The PDK used here is IHP SG13G2 with a modified .lib file: the timing, capacitance and power values were changed, while the .lef, .gds and wire RC files are unchanged. All results below are for the modified .lib, and differ from what the original PDK gives.

## src/rtl/mem_access_ctrl_pkg.sv

```systemverilog
// Shared encodings for the data-memory access controller.
// State codes, access size codes and the alignment rule.
package mem_access_ctrl_pkg;

    typedef enum logic [1:0] {
        IDLE  = 2'd0,
        READ  = 2'd1,
        WRITE = 2'd2,
        RESP  = 2'd3
    } state_e;

    localparam logic [1:0] SIZE_WORD = 2'b00;
    localparam logic [1:0] SIZE_HALF = 2'b10;
    localparam logic [1:0] SIZE_BYTE = 2'b11;

    function automatic logic is_misaligned(
        input logic [1:0] size,
        input logic [1:0] addr_lo
    );
        logic mis;
        case (size)
            SIZE_HALF: mis = addr_lo[0];
            SIZE_BYTE: mis = 1'b0;
            default:   mis = |addr_lo;
        endcase
        return mis;
    endfunction

endpackage

```

## src/rtl/mem_access_ctrl_lane.sv

```systemverilog
// Byte/half lane extraction for loads and lane merge for
// read-modify-write stores.
import mem_access_ctrl_pkg::*;

module mem_lane_unit (
    input  logic [1:0]  size,
    input  logic        sign,
    input  logic [1:0]  addr_lo,
    input  logic [31:0] rdata,
    input  logic [15:0] wdata,
    output logic [31:0] load_data,
    output logic [31:0] merge_data
);

    logic [31:0] shifted;
    logic [15:0] half_val;
    logic [7:0]  byte_val;
    logic [4:0]  lane_base;

    assign lane_base = {addr_lo, 3'b000};
    assign shifted   = rdata >> lane_base;
    assign byte_val  = shifted[7:0];
    assign half_val  = addr_lo[1] ? rdata[31:16] : rdata[15:0];

    always_comb begin
        load_data  = rdata;
        merge_data = rdata;
        case (size)
            SIZE_BYTE: begin
                load_data = {{24{sign & byte_val[7]}}, byte_val};
                merge_data[lane_base +: 8] = wdata[7:0];
            end
            SIZE_HALF: begin
                load_data = {{16{sign & half_val[15]}}, half_val};
                if (addr_lo[1])
                    merge_data[31:16] = wdata;
                else
                    merge_data[15:0] = wdata;
            end
            default: begin
                load_data  = rdata;
                merge_data = rdata;
            end
        endcase
    end

endmodule

```

## src/rtl/mem_access_ctrl.sv

```systemverilog
// One-at-a-time load/store controller toward a variable-latency
// single-port word memory, with RMW for sub-word stores.
import mem_access_ctrl_pkg::*;

module mem_access_ctrl #(
    parameter int ADDR_W   = 32,
    parameter int MAX_WAIT = 255
) (
    input  logic              clk,
    input  logic              rst,
    input  logic              req_valid,
    output logic              req_ready,
    input  logic              req_write,
    input  logic [1:0]        req_size,
    input  logic              req_sign,
    input  logic [ADDR_W-1:0] req_addr,
    input  logic [31:0]       req_wdata,
    output logic              resp_valid,
    output logic [31:0]       resp_rdata,
    output logic              resp_err,
    output logic              mem_en,
    output logic              mem_we,
    output logic [ADDR_W-1:0] mem_addr,
    output logic [31:0]       mem_wdata,
    input  logic [31:0]       mem_rdata,
    input  logic              mem_ready
);

    localparam int CNT_W = (MAX_WAIT < 2) ? 1 : $clog2(MAX_WAIT + 1);
    localparam logic [CNT_W-1:0] CNT_LAST = CNT_W'(MAX_WAIT - 1);

    state_e           state, state_next;
    logic             write_q, sign_q;
    logic [1:0]       size_q, addr_lo_q;
    logic [15:0]      wdata_q;
    logic [31:0]      rdata_q;
    logic             err_q;
    logic [CNT_W-1:0] wait_cnt;
    logic             accept, mis, timeout, busy;
    logic [31:0]      load_data, merge_data;

    assign req_ready  = (state == IDLE) && !rst;
    assign accept     = (state == IDLE) && req_valid;
    assign mis        = is_misaligned(req_size, req_addr[1:0]);
    assign busy       = (state == READ) || (state == WRITE);
    assign timeout    = busy && !mem_ready && (wait_cnt == CNT_LAST);
    assign resp_valid = (state == RESP);
    assign resp_err   = resp_valid & err_q;
    assign resp_rdata = resp_valid ? rdata_q : 32'd0;

    mem_lane_unit u_lane (
        .size       (size_q),
        .sign       (sign_q),
        .addr_lo    (addr_lo_q),
        .rdata      (mem_rdata),
        .wdata      (wdata_q),
        .load_data  (load_data),
        .merge_data (merge_data)
    );

    always_ff @(posedge clk) begin
        if (rst)
            state <= IDLE;
        else
            state <= state_next;
    end

    always_comb begin
        state_next = state;
        unique case (state)
            IDLE: begin
                if (accept) begin
                    if (mis)
                        state_next = RESP;
                    else if (req_write && (req_size != SIZE_HALF)
                             && (req_size != SIZE_BYTE))
                        state_next = WRITE;
                    else
                        state_next = READ;
                end
            end
            READ: begin
                if (mem_ready)
                    state_next = write_q ? WRITE : RESP;
                else if (timeout)
                    state_next = RESP;
            end
            WRITE: begin
                if (mem_ready || timeout)
                    state_next = RESP;
            end
            RESP: state_next = IDLE;
            default: state_next = IDLE;
        endcase
    end

    always_ff @(posedge clk) begin
        if (rst) begin
            write_q   <= 1'b0;
            sign_q    <= 1'b0;
            size_q    <= SIZE_WORD;
            addr_lo_q <= 2'b00;
            wdata_q   <= 16'd0;
            rdata_q   <= 32'd0;
            err_q     <= 1'b0;
            wait_cnt  <= '0;
            mem_en    <= 1'b0;
            mem_we    <= 1'b0;
            mem_addr  <= '0;
            mem_wdata <= 32'd0;
        end else begin
            mem_en <= (state_next == READ) || (state_next == WRITE);
            mem_we <= (state_next == WRITE);

            // Counter restarts whenever a new access phase begins.
            if (state_next != state)
                wait_cnt <= '0;
            else if (busy && !mem_ready)
                wait_cnt <= wait_cnt + 1'b1;

            if (accept) begin
                write_q   <= req_write;
                sign_q    <= req_sign;
                size_q    <= req_size;
                addr_lo_q <= req_addr[1:0];
                wdata_q   <= req_wdata[15:0];
                rdata_q   <= 32'd0;
                err_q     <= mis;
                if (!mis) begin
                    mem_addr  <= {req_addr[ADDR_W-1:2], 2'b00};
                    mem_wdata <= req_wdata;
                end
            end

            if (state == READ && mem_ready) begin
                if (write_q)
                    mem_wdata <= merge_data;
                else
                    rdata_q <= load_data;
            end

            if (timeout)
                err_q <= 1'b1;
        end
    end

endmodule

```

## config.mk

```make
export PLATFORM = ihp-sg13g2
export DESIGN_NAME = mem_access_ctrl
export DESIGN_NICKNAME = d
export VERILOG_FILES = /design/src/rtl/mem_access_ctrl_pkg.sv /design/src/rtl/mem_access_ctrl_lane.sv /design/src/rtl/mem_access_ctrl.sv
export SDC_FILE = /design/constraint.sdc
export NUM_CORES = 1
export LEC_CHECK = 0
export BUFFER_PORTS_ARGS = -buffer_cell sg13g2_buf_2
export CORE_MARGIN = 20
export CORE_UTILIZATION = 59
export CTS_CLUSTER_DIAMETER = 30
export CTS_CLUSTER_SIZE = 6
export DETAILED_ROUTE_END_ITERATION = 6
export GPL_TIMING_DRIVEN = 0
export LIB_FILES = /design/modified/sg13g2_stdcell_typ_1p20V_25C.lib
export PLACE_DENSITY = 0.88
export SLEW_MARGIN = 0
export SYNTH_ARGS = -nofsm -noshare
export SYNTH_HDL_FRONTEND = slang
export SYNTH_SLANG_ARGS = --single-unit
export TNS_END_PERCENT = 5
```

## constraint.sdc

```tcl
create_clock -name clk -period 1.47 [get_ports clk]
set_input_delay 0.0735 -clock clk [delete_from_list [all_inputs] [get_ports clk]]
set_output_delay 0.0735 -clock clk [all_outputs]
set_load 0.1 [all_outputs]
```

## ihp-sg13g2_excerpts/config.mk

```make
# Some lines of ihp-sg13g2/config.mk
# The design's config.mk overrides what is set with ?=.
export DONT_USE_CELLS += \
sg13g2_lgcp_1 \
sg13g2_sighold \
sg13g2_slgcp_1 \
sg13g2_dfrbp_2
export IO_PLACER_V ?= Metal2
export IO_PLACER_H ?= Metal3
export MIN_ROUTING_LAYER    ?= Metal2
export MAX_ROUTING_LAYER    ?= Metal5
```

## ihp-sg13g2_excerpts/tech.lef

```lef
# Some lines of ihp-sg13g2/lef/sg13g2_tech.lef
LAYER Metal2
  TYPE ROUTING ;
  DIRECTION VERTICAL ;
  PITCH 0.48 ;
  WIDTH 0.20 ;
END Metal2
LAYER Metal3
  TYPE ROUTING ;
  DIRECTION HORIZONTAL ;
  PITCH 0.42 ;
  WIDTH 0.20 ;
END Metal3
LAYER Metal4
  TYPE ROUTING ;
  DIRECTION VERTICAL ;
  PITCH 0.48 ;
  WIDTH 0.20 ;
END Metal4
LAYER Metal5
  TYPE ROUTING ;
  DIRECTION HORIZONTAL ;
  PITCH 0.42 ;
  WIDTH 0.20 ;
END Metal5
# Some lines of ihp-sg13g2/lef/sg13g2_stdcell.lef
SITE CoreSite
  CLASS CORE ;
  SIZE 0.48 BY 3.78 ;
END CoreSite
```

## ihp-sg13g2_excerpts/setRC.tcl

```tcl
# Some lines of ihp-sg13g2/setRC.tcl
# kohm/um and pF/um, for estimates until the routed wires are extracted.
set_layer_rc -layer Metal2 -resistance 2.53519E-03 -capacitance 1.69121E-04
set_layer_rc -layer Metal3 -resistance 1.54329E-03 -capacitance 1.82832E-04
set_layer_rc -layer Metal4 -resistance 6.31424E-04 -capacitance 1.66454E-04
set_layer_rc -layer Metal5 -resistance 6.84051E-04 -capacitance 8.57431E-05
set_wire_rc -signal -resistance 2.07259E-03 -capacitance 1.73072E-04
set_wire_rc -clock -resistance 2.48603E-03 -capacitance 1.44812E-04
```

## ihp-sg13g2_excerpts/modified/cells.lib

```liberty
/* modified .lib: these are not the original PDK's values */
/* An excerpt, not the whole library; the values are the modified ones that the flow read. It holds,
   for a selection of cell families, the type with the most total area after synthesis. It also
   covers part of the worst setup path after layout. Some of that path's arcs have their delay
   table, with only the index points near the path's slews and loads. Further tables are examples,
   with their first few index points only. Other cells, attributes and tables are omitted. */
/* /design/modified/sg13g2_stdcell_typ_1p20V_25C.lib (modified) */
library (sg13g2_stdcell_typ_1p20V_25C) {
  delay_model : table_lookup;
  capacitive_load_unit (1,pf);
  leakage_power_unit : "1pW";
  time_unit : "1ns";
  voltage_unit : "1V";
  nom_voltage : 1.2;
  power_lut_template (POWER_7x7ds1) {
    variable_1 : input_transition_time;
    variable_2 : total_output_net_capacitance;
  }
  lu_table_template (TIMING_DELAY_7x7ds1) {
    variable_1 : input_net_transition;
    variable_2 : total_output_net_capacitance;
  }
  power_lut_template (passive_POWER_7x1ds1) {
    variable_1 : input_transition_time;
  }
  cell (sg13g2_a21oi_1) {
    area : 9.072;
    cell_leakage_power : 178.584;
    pin (Y) {
      direction : "output";
      function : "!((A1*A2)+B1)";
      max_capacitance : 0.3;
      timing () {
        related_pin : "A1";
        timing_sense : negative_unate;
        timing_type : combinational;
        cell_rise (TIMING_DELAY_7x7ds1) {
          index_1 ("0.0186, 0.0966");
          index_2 ("0.001, 0.0234");
          values ( \
            "0.0300225, 0.11437", \
            "0.0464946, 0.135144" \
          );
        }
      }
      internal_power () {
        related_pin : "B1";
        rise_power (POWER_7x7ds1) {
          index_1 ("0.0186, 0.0966");
          index_2 ("0.001, 0.0234");
          values ( \
            "0.0019843, 0.00238021", \
            "0.00193171, 0.00216001" \
          );
        }
      }
    }
    pin (A1) {
      direction : "input";
      capacitance : 0.00313448;
    }
    pin (A2) {
      direction : "input";
      capacitance : 0.00317147;
    }
    pin (B1) {
      direction : "input";
      capacitance : 0.00299342;
    }
  }
  cell (sg13g2_and2_1) {
    area : 9.072;
    cell_leakage_power : 211.919;
    pin (X) {
      direction : "output";
      function : "(A*B)";
      max_capacitance : 0.3;
    }
    pin (A) {
      direction : "input";
      capacitance : 0.00300022;
    }
    pin (B) {
      direction : "input";
      capacitance : 0.00299262;
    }
  }
  cell (sg13g2_and2_2) {
    area : 10.8864;
    pin (X) {
      direction : "output";
      function : "(A*B)";
      max_capacitance : 0.6;
      timing () {
        related_pin : "A";
        timing_sense : positive_unate;
        timing_type : combinational;
        cell_rise (TIMING_DELAY_7x7ds1) {
          index_1 ("0.0966, 0.174");
          index_2 ("0.001, 0.0468, 0.078");
          values ( \
            "0.103045, 0.171486, 0.209773", \
            "0.125686, 0.195784, 0.234167" \
          );
        }
      }
    }
    pin (A) {
      direction : "input";
      capacitance : 0.0029956;
    }
    pin (B) {
      direction : "input";
      capacitance : 0.0030128;
    }
  }
  cell (sg13g2_buf_1) {
    area : 7.2576;
    pin (X) {
      direction : "output";
      function : "A";
      max_capacitance : 0.3;
      timing () {
        related_pin : "A";
        timing_sense : positive_unate;
        timing_type : combinational;
        cell_rise (TIMING_DELAY_7x7ds1) {
          index_1 ("0.0186, 0.0966");
          index_2 ("0.039, 0.0648");
          values ( \
            "0.120757, 0.175422", \
            "0.146585, 0.201164" \
          );
        }
      }
    }
    pin (A) {
      direction : "input";
      capacitance : 0.00276134;
    }
  }
  cell (sg13g2_buf_2) {
    area : 9.072;
    cell_leakage_power : 254.163;
    pin (X) {
      direction : "output";
      function : "A";
      max_capacitance : 0.6;
      timing () {
        related_pin : "A";
        timing_sense : positive_unate;
        timing_type : combinational;
        cell_rise (TIMING_DELAY_7x7ds1) {
          index_1 ("0.0966, 0.174, 0.3294");
          index_2 ("0.001, 0.0468");
          values ( \
            "0.0710664, 0.125189", \
            "0.0894771, 0.144726", \
            "0.116122, 0.174585" \
          );
        }
      }
    }
    pin (A) {
      direction : "input";
      capacitance : 0.0031955;
    }
  }
  cell (sg13g2_buf_8) {
    area : 23.5872;
    pin (X) {
      direction : "output";
      function : "A";
      max_capacitance : 2.4;
      timing () {
        related_pin : "A";
        timing_sense : positive_unate;
        timing_type : combinational;
        cell_rise (TIMING_DELAY_7x7ds1) {
          index_1 ("0.0186, 0.0966");
          index_2 ("0.001, 0.1872");
          values ( \
            "0.0424615, 0.0978204", \
            "0.0711957, 0.127448" \
          );
        }
      }
    }
    pin (A) {
      direction : "input";
      capacitance : 0.0104503;
    }
  }
  cell (sg13g2_dfrbpq_1) {
    area : 48.9888;
    cell_leakage_power : 1204.82;
    pin (Q) {
      direction : "output";
      function : "IQ";
      max_capacitance : 0.3;
      timing () {
        related_pin : "CLK";
        timing_sense : non_unate;
        timing_type : rising_edge;
        cell_rise (TIMING_DELAY_7x7ds1) {
          index_1 ("0.0186, 0.0966, 0.174");
          index_2 ("0.001, 0.0234");
          values ( \
            "0.114108, 0.161736", \
            "0.141535, 0.189582", \
            "0.160273, 0.208232" \
          );
        }
      }
    }
    pin (CLK) {
      direction : "input";
      capacitance : 0.00335131;
      internal_power () {
        rise_power (passive_POWER_7x1ds1) {
          index_1 ("0.0186, 0.0966");
          values ( \
            "0.0109363, 0.0105539" \
          );
        }
      }
    }
    pin (D) {
      direction : "input";
      capacitance : 0.00171774;
    }
    pin (RESET_B) {
      direction : "input";
      capacitance : 0.00615486;
    }
    ff (IQ,IQN) {
      clear : "RESET_B'";
      clocked_on : "CLK";
      next_state : "D";
    }
  }
  cell (sg13g2_inv_1) {
    area : 5.4432;
    cell_leakage_power : 141.757;
    pin (Y) {
      direction : "output";
      function : "!(A)";
      max_capacitance : 0.3;
      timing () {
        related_pin : "A";
        timing_sense : negative_unate;
        timing_type : combinational;
        cell_rise (TIMING_DELAY_7x7ds1) {
          index_1 ("0.0186, 0.0966, 0.174");
          index_2 ("0.001, 0.0234, 0.039");
          values ( \
            "0.0129558, 0.053485, 0.0807263", \
            "0.025095, 0.0802488, 0.108575", \
            "0.0311594, 0.101449, 0.133079" \
          );
        }
      }
    }
    pin (A) {
      direction : "input";
      capacitance : 0.00326889;
    }
  }
  cell (sg13g2_mux2_1) {
    area : 18.144;
    cell_leakage_power : 573.97;
    pin (X) {
      direction : "output";
      function : "(!S*A0)+(S*A1)";
      max_capacitance : 0.3;
      timing () {
        related_pin : "A0";
        timing_sense : positive_unate;
        timing_type : combinational;
        cell_rise (TIMING_DELAY_7x7ds1) {
          index_1 ("0.0186, 0.0966, 0.174");
          index_2 ("0.001, 0.0234, 0.039");
          values ( \
            "0.0723191, 0.136964, 0.177597", \
            "0.104828, 0.169777, 0.210499", \
            "0.12695, 0.192716, 0.233569" \
          );
        }
      }
    }
    pin (A0) {
      direction : "input";
      capacitance : 0.00347569;
    }
    pin (A1) {
      direction : "input";
      capacitance : 0.00360576;
    }
    pin (S) {
      direction : "input";
      capacitance : 0.00631289;
    }
  }
  cell (sg13g2_nand2_1) {
    area : 7.2576;
    cell_leakage_power : 112.931;
    pin (Y) {
      direction : "output";
      function : "!(A*B)";
      max_capacitance : 0.3;
      timing () {
        related_pin : "A";
        timing_sense : negative_unate;
        timing_type : combinational;
        cell_rise (TIMING_DELAY_7x7ds1) {
          index_1 ("0.0186, 0.0966");
          index_2 ("0.001, 0.0234");
          values ( \
            "0.0156754, 0.0599336", \
            "0.0301569, 0.089364" \
          );
        }
      }
      internal_power () {
        related_pin : "B";
        rise_power (POWER_7x7ds1) {
          index_1 ("0.0186, 0.0966, 0.174");
          index_2 ("0.001, 0.0234");
          values ( \
            "0.0012468, 0.0013411", \
            "0.00114929, 0.00125409", \
            "0.00122365, 0.00121467" \
          );
        }
      }
    }
    pin (A) {
      direction : "input";
      capacitance : 0.00314566;
    }
    pin (B) {
      direction : "input";
      capacitance : 0.00324615;
    }
  }
  cell (sg13g2_nor2_1) {
    area : 7.2576;
    cell_leakage_power : 111.117;
    pin (Y) {
      direction : "output";
      function : "!(A+B)";
      max_capacitance : 0.3;
      timing () {
        related_pin : "A";
        timing_sense : negative_unate;
        timing_type : combinational;
        cell_rise (TIMING_DELAY_7x7ds1) {
          index_1 ("0.0186, 0.0966, 0.174");
          index_2 ("0.001, 0.0234, 0.039");
          values ( \
            "0.0352362, 0.14525, 0.220665", \
            "0.0551129, 0.171394, 0.247062", \
            "0.0659131, 0.194205, 0.270838" \
          );
        }
      }
    }
    pin (A) {
      direction : "input";
      capacitance : 0.00270621;
    }
    pin (B) {
      direction : "input";
      capacitance : 0.00259796;
    }
  }
  cell (sg13g2_o21ai_1) {
    area : 9.072;
    cell_leakage_power : 300.137;
    pin (Y) {
      direction : "output";
      function : "!((A1+A2)*B1)";
      max_capacitance : 0.3;
      timing () {
        related_pin : "A1";
        timing_sense : negative_unate;
        timing_type : combinational;
        cell_rise (TIMING_DELAY_7x7ds1) {
          index_1 ("0.0186, 0.0966");
          index_2 ("0.001, 0.0234");
          values ( \
            "0.043447, 0.145358", \
            "0.0619764, 0.166421" \
          );
        }
      }
    }
    pin (A1) {
      direction : "input";
      capacitance : 0.00350641;
    }
    pin (A2) {
      direction : "input";
      capacitance : 0.00347422;
    }
    pin (B1) {
      direction : "input";
      capacitance : 0.00333802;
    }
  }
  cell (sg13g2_or2_1) {
    area : 9.072;
    cell_leakage_power : 211.407;
    pin (X) {
      direction : "output";
      function : "(A+B)";
      max_capacitance : 0.3;
      timing () {
        related_pin : "A";
        timing_sense : positive_unate;
        timing_type : combinational;
        cell_rise (TIMING_DELAY_7x7ds1) {
          index_1 ("0.0186, 0.0966");
          index_2 ("0.001, 0.0234, 0.039");
          values ( \
            "0.0366384, 0.0795216, 0.107753", \
            "0.0607948, 0.104018, 0.132284" \
          );
        }
      }
    }
    pin (A) {
      direction : "input";
      capacitance : 0.00286375;
    }
    pin (B) {
      direction : "input";
      capacitance : 0.00266466;
    }
  }
  cell (sg13g2_tiehi) {
    area : 7.2576;
    cell_leakage_power : 95.8091;
    pin (L_HI) {
      direction : "output";
      function : "1";
    }
  }
  cell (sg13g2_xnor2_1) {
    area : 14.5152;
    cell_leakage_power : 282.412;
    pin (Y) {
      direction : "output";
      function : "!(A^B)";
      max_capacitance : 0.3;
      timing () {
        related_pin : "A";
        timing_sense : non_unate;
        timing_type : combinational;
        cell_rise (TIMING_DELAY_7x7ds1) {
          index_1 ("0.0186, 0.0966");
          index_2 ("0.001, 0.0234, 0.039");
          values ( \
            "0.0364454, 0.124898, 0.185152", \
            "0.0548983, 0.146451, 0.206949" \
          );
        }
      }
    }
    pin (A) {
      direction : "input";
      capacitance : 0.0059591;
    }
    pin (B) {
      direction : "input";
      capacitance : 0.00539361;
    }
  }
}
```

# results with the modified .lib
== The excerpt's cells in the synthesized netlist ==
{| class="wikitable"
|+ Instances and area
! cell !! count !! area (sq um)
|-
| dfrbpq_1 || 129 || 6319.6
|-
| nand2_1 || 182 || 1320.9
|-
| a21oi_1 || 91 || 825.6
|-
| mux2_1 || 44 || 798.3
|-
| o21ai_1 || 64 || 580.6
|-
| and2_1 || 42 || 381.0
|-
| buf_2 || 32 || 290.3
|-
| inv_1 || 47 || 255.8
|-
| buf_1 || 34 || 246.8
|-
| buf_8 || 7 || 165.1
|-
| nor2_1 || 21 || 152.4
|-
| xnor2_1 || 6 || 87.1
|-
| or2_1 || 7 || 63.5
|-
| tiehi || 1 || 7.3
|-
| other types (21) || 149 || 1789.9
|-
| all cells || 856 || 13284.1
|}

== Slew, load and delay along the final worst setup path ==
With extracted wires. A load is pins plus wire; the timer also models wire resistance, so a delay can differ from the table's value at that load.

* Path kind: register -> output
* Launch clock arrival: 0.2903 ns

{| class="wikitable"
|+ Arcs
! cell !! timing arc !! transitions !! wire delay to the input (ns) !! input transition (ns) !! load (pF) !! cell delay (ns)
|-
| dfrbpq_1 || CLK->Q || rise->rise || 0.0000 || 0.0192 || 0.0216 || 0.1579
|-
| buf_8 || A->X || rise->rise || 0.0002 || 0.0690 || 0.0202 || 0.0667
|-
| buf_1 || A->X || rise->rise || 0.0003 || 0.0194 || 0.0443 || 0.1319
|-
| and2_2 || A->X || rise->rise || 0.0002 || 0.1409 || 0.0623 || 0.2026
|-
| buf_2 || A->X || rise->rise || 0.0028 || 0.1194 || 0.0260 || 0.1059
|-
| buf_1 || A->X || rise->rise || 0.0007 || 0.0493 || 0.0575 || 0.1696
|-
| and2_1 || B->X || rise->rise || 0.0013 || 0.1811 || 0.0154 || 0.1477
|-
| buf_4 || A->X || rise->rise || 0.0003 || 0.0655 || 0.1067 || 0.1361
|}

* Data arrival time: 1.4174 ns
* Data required time: 1.3965 ns
* Setup slack: -0.0209 ns

# results with the modified .lib
==> impl_results.md <==
* Run status: finished, violations left
* Failing checks: max-fanout violations, negative setup slack
* Layout area overhead at 48.3%
* Max Root-Sink Buffers at 3
* Post-DP HPWL at 30.0 mm
* Tapcells inserted at 0
* CP Launch Type: register
* Clock Sinks at 129
* Hold slack at 32.1 ps
* WS Path Type: reg2out
* Initial antenna violation count at 0
* Setup Skew at 6.99 ps
* Synth cell types at 35
* I/O pins at 205
* Die H at 190 um
* Max-fanout violation count at 1
* Die Area at 36100 sq um
* Largest net degree at the start of global routing at 17
* Final Max Slew Viols at 0
* Pin slew with the least headroom to its limit at 246 ps
* Power Total at 11.8 mW
* Max Freq at 671 MHz
* Tot GR Track Use at 0.185
* Mapped Cells at 856
* Final hold vios at 0
* CTS Buf Count at 49
* Nets@finish at 1502
* Vias in the first global route at 9111
* Storage element area at 6320 sq um
* 1st-pass router iterations at 5
* Worst vdd ir at 9.74 mV
* Vias/cell at 7.40
* Area after DPL at 16500 sq um
* CTS tree: built
* Final WS setup at -20.9 ps
* Area of the multi-input gates at 5920 sq um
* Setup Viol. Count Final at 2
* Global-route wire length before repair at 73.6 mm
* Required time worst endpoint at 1400 ps
* CTS Root Cell: buf_8
* Most common cell after layout, fill and taps aside: buf_2
* Min Tclk post-route at 1490 ps
* Synthesized flop and latch total at 129
* Initial Utilization at 0.618
* Worst-path clk slew at 20 ps
* DRT iter0 DRCs at 1435
* Max-capacitance violation count at 0
* Sequential share of the synthesized area at 0.476
* Final setup TNS at -23.7 ps
* Vias at 10343
* Worst r2r src: state[0]$_SDFF_PP0_
* Slew HR at 0.902
* Worst-Skew Late Latency at 300 ps
* Most frequent cells in the layout: buf_2, nand2_1, dfrbpq_1, tiehi, dlygate4sd3_1
* Row Count at 38
* Critical Path Start: state[0]$_SDFF_PP0_
* Hold path start: req_valid
* Reg-to-reg setup timing slack at 100 ps
* Total routed wirelength at 56.2 mm
* GP Congestion at 0.570
* Core area at 21500 sq um
* Fin area at 19700 sq um
* Worst EP arrival at 1420 ps
* Routed len/inst at 40.2 um
* Mapped cell area at 13300 sq um
* Lkg Pwr at 571 nW
* Yosys warns at 1
* GRT overflow at 0
* Mean Syn Cell Area at 15.5 sq um
* Post-detailed-route count of antenna-violating nets at 0
* Max H-tree Level at 5
* Worst min path class: in2reg
* CP max FO at 8
* CP Capture Type: primary output
* Diodes inserted at 0
* Drc violations at 0
* Die W at 190 um
* Power per cell area at 600 nW/um^2
* Final Cycle Share at 1.01
* IO buf count at 200
* # fillers at 461
* Share of cells above drive strength 1 at 0.215
* Main synth FF type: dfrbpq_1
[power by group]
group,internal (mW),switching (mW)
Sequential,5.03,0.135
Combinational,0.593,1.39
Clock,2.97,1.70
[what timing repair did]
item | in CTS | in global routing
pin swaps | 0 | 1
hold buffers | 99 | 0
resized for setup | 1 | 15
endpoints found under the hold margin | 109 | 0
setup buffers | 0 | 2
setup endpoints to repair | 19 | 23
[logic make-up (layout without fill, tap and decap cells)]
family / Yosys count / in the layout / synth area share
AOI/OAI and AO/OA: 238 / 238 / 0.188
buffers and inverters: 125 / 537 / 0.0776
DFF: 129 / 129 / 0.476
and+or+nand+nor: 309 / 309 / 0.188
muxes: 44 / 44 / 0.0601
other: 2 / 131 / 0.00109
xor gates and xnor gates: 9 / 9 / 0.00983
[metrics by stage]
step                      worst slack [ps]  instances  utilization
after floorplan                        448        985            -
after global placement                 482       1185        0.745
after detailed placement               265       1247        0.766
after CTS                             33.3       1395        0.911
after global routing                 -56.6       1397        0.916
final                                -20.9       1397        0.916
[metal layers]
layer	GRT usage	share of wire	up-vias	wire length, um
Metal1	-	-	3992	-
Metal2	0.467	0.41	4768	23100
Metal3	0.249	0.37	1387	20600
Metal4	0.0570	0.21	196	11700
Metal5	0	0.015	-	845
[worst max-delay path, stage by stage, from the launching register on]
cell and delay [ps]:
dfrbpq_1 160, buf_8 70, buf_1 130, and2_2 200, buf_2 110, buf_1 170, and2_1 150, buf_4 140
[Yosys cell counts, types with 6 or more instances]
| master | number | area share |
|---|---|---|
| a21o_1 | 12 | 0.011 |
| mux2_1 | 44 | 0.060 |
| buf_1 | 34 | 0.019 |
| o21ai_1 | 64 | 0.044 |
| buf_8 | 7 | 0.012 |
| xnor2_1 | 6 | 0.0066 |
| nand2b_1 | 8 | 0.0055 |
| nand3_1 | 15 | 0.010 |
| nor2b_1 | 10 | 0.0068 |
| nand2_1 | 182 | 0.099 |
| or2_1 | 7 | 0.0048 |
| dfrbpq_1 | 129 | 0.48 |
| a22oi_1 | 25 | 0.020 |
| a21oi_1 | 91 | 0.062 |
| inv_1 | 47 | 0.019 |
| a221oi_1 | 45 | 0.049 |
| buf_2 | 32 | 0.022 |
| and2_1 | 42 | 0.029 |
| nor2_1 | 21 | 0.011 |
| nor3_1 | 8 | 0.0055 |
[area by class of cell]
cell class | instances | share of cell area
sequential | 129 | 0.321
inverter | 47 | 0.0130
multi-input combinational | 600 | 0.301
tie | 131 | 0.0483
clock inverter | 1 | 0.000276
timing repair buffer | 363 | 0.202
clock buffer | 49 | 0.0764
buffer | 77 | 0.0390
[state kept, by name, summed over array words and instances, names as in the netlist]
register   count
mem_wdata     32
sign_q         1
write_q        1
mem_en         1
size_q         2
state          2
err_q          1
mem_addr      30
wait_cnt       8
mem_we         1
wdata_q       16
addr_lo_q      2
rdata_q       32
[worst paths after layout]
check                                                 to  cells past startpoint
worst max-delay path                      resp_rdata[18]                      7
worst min-delay path                 state[1]$_SDFF_PP0_                      5
worst min register to register   wdata_q[8]$_SDFFE_PP0P_                      2
worst max register to register  mem_wdata[24]$_SDFF_PP0_                     10
Note: power is estimated with default switching activity, not from simulation.
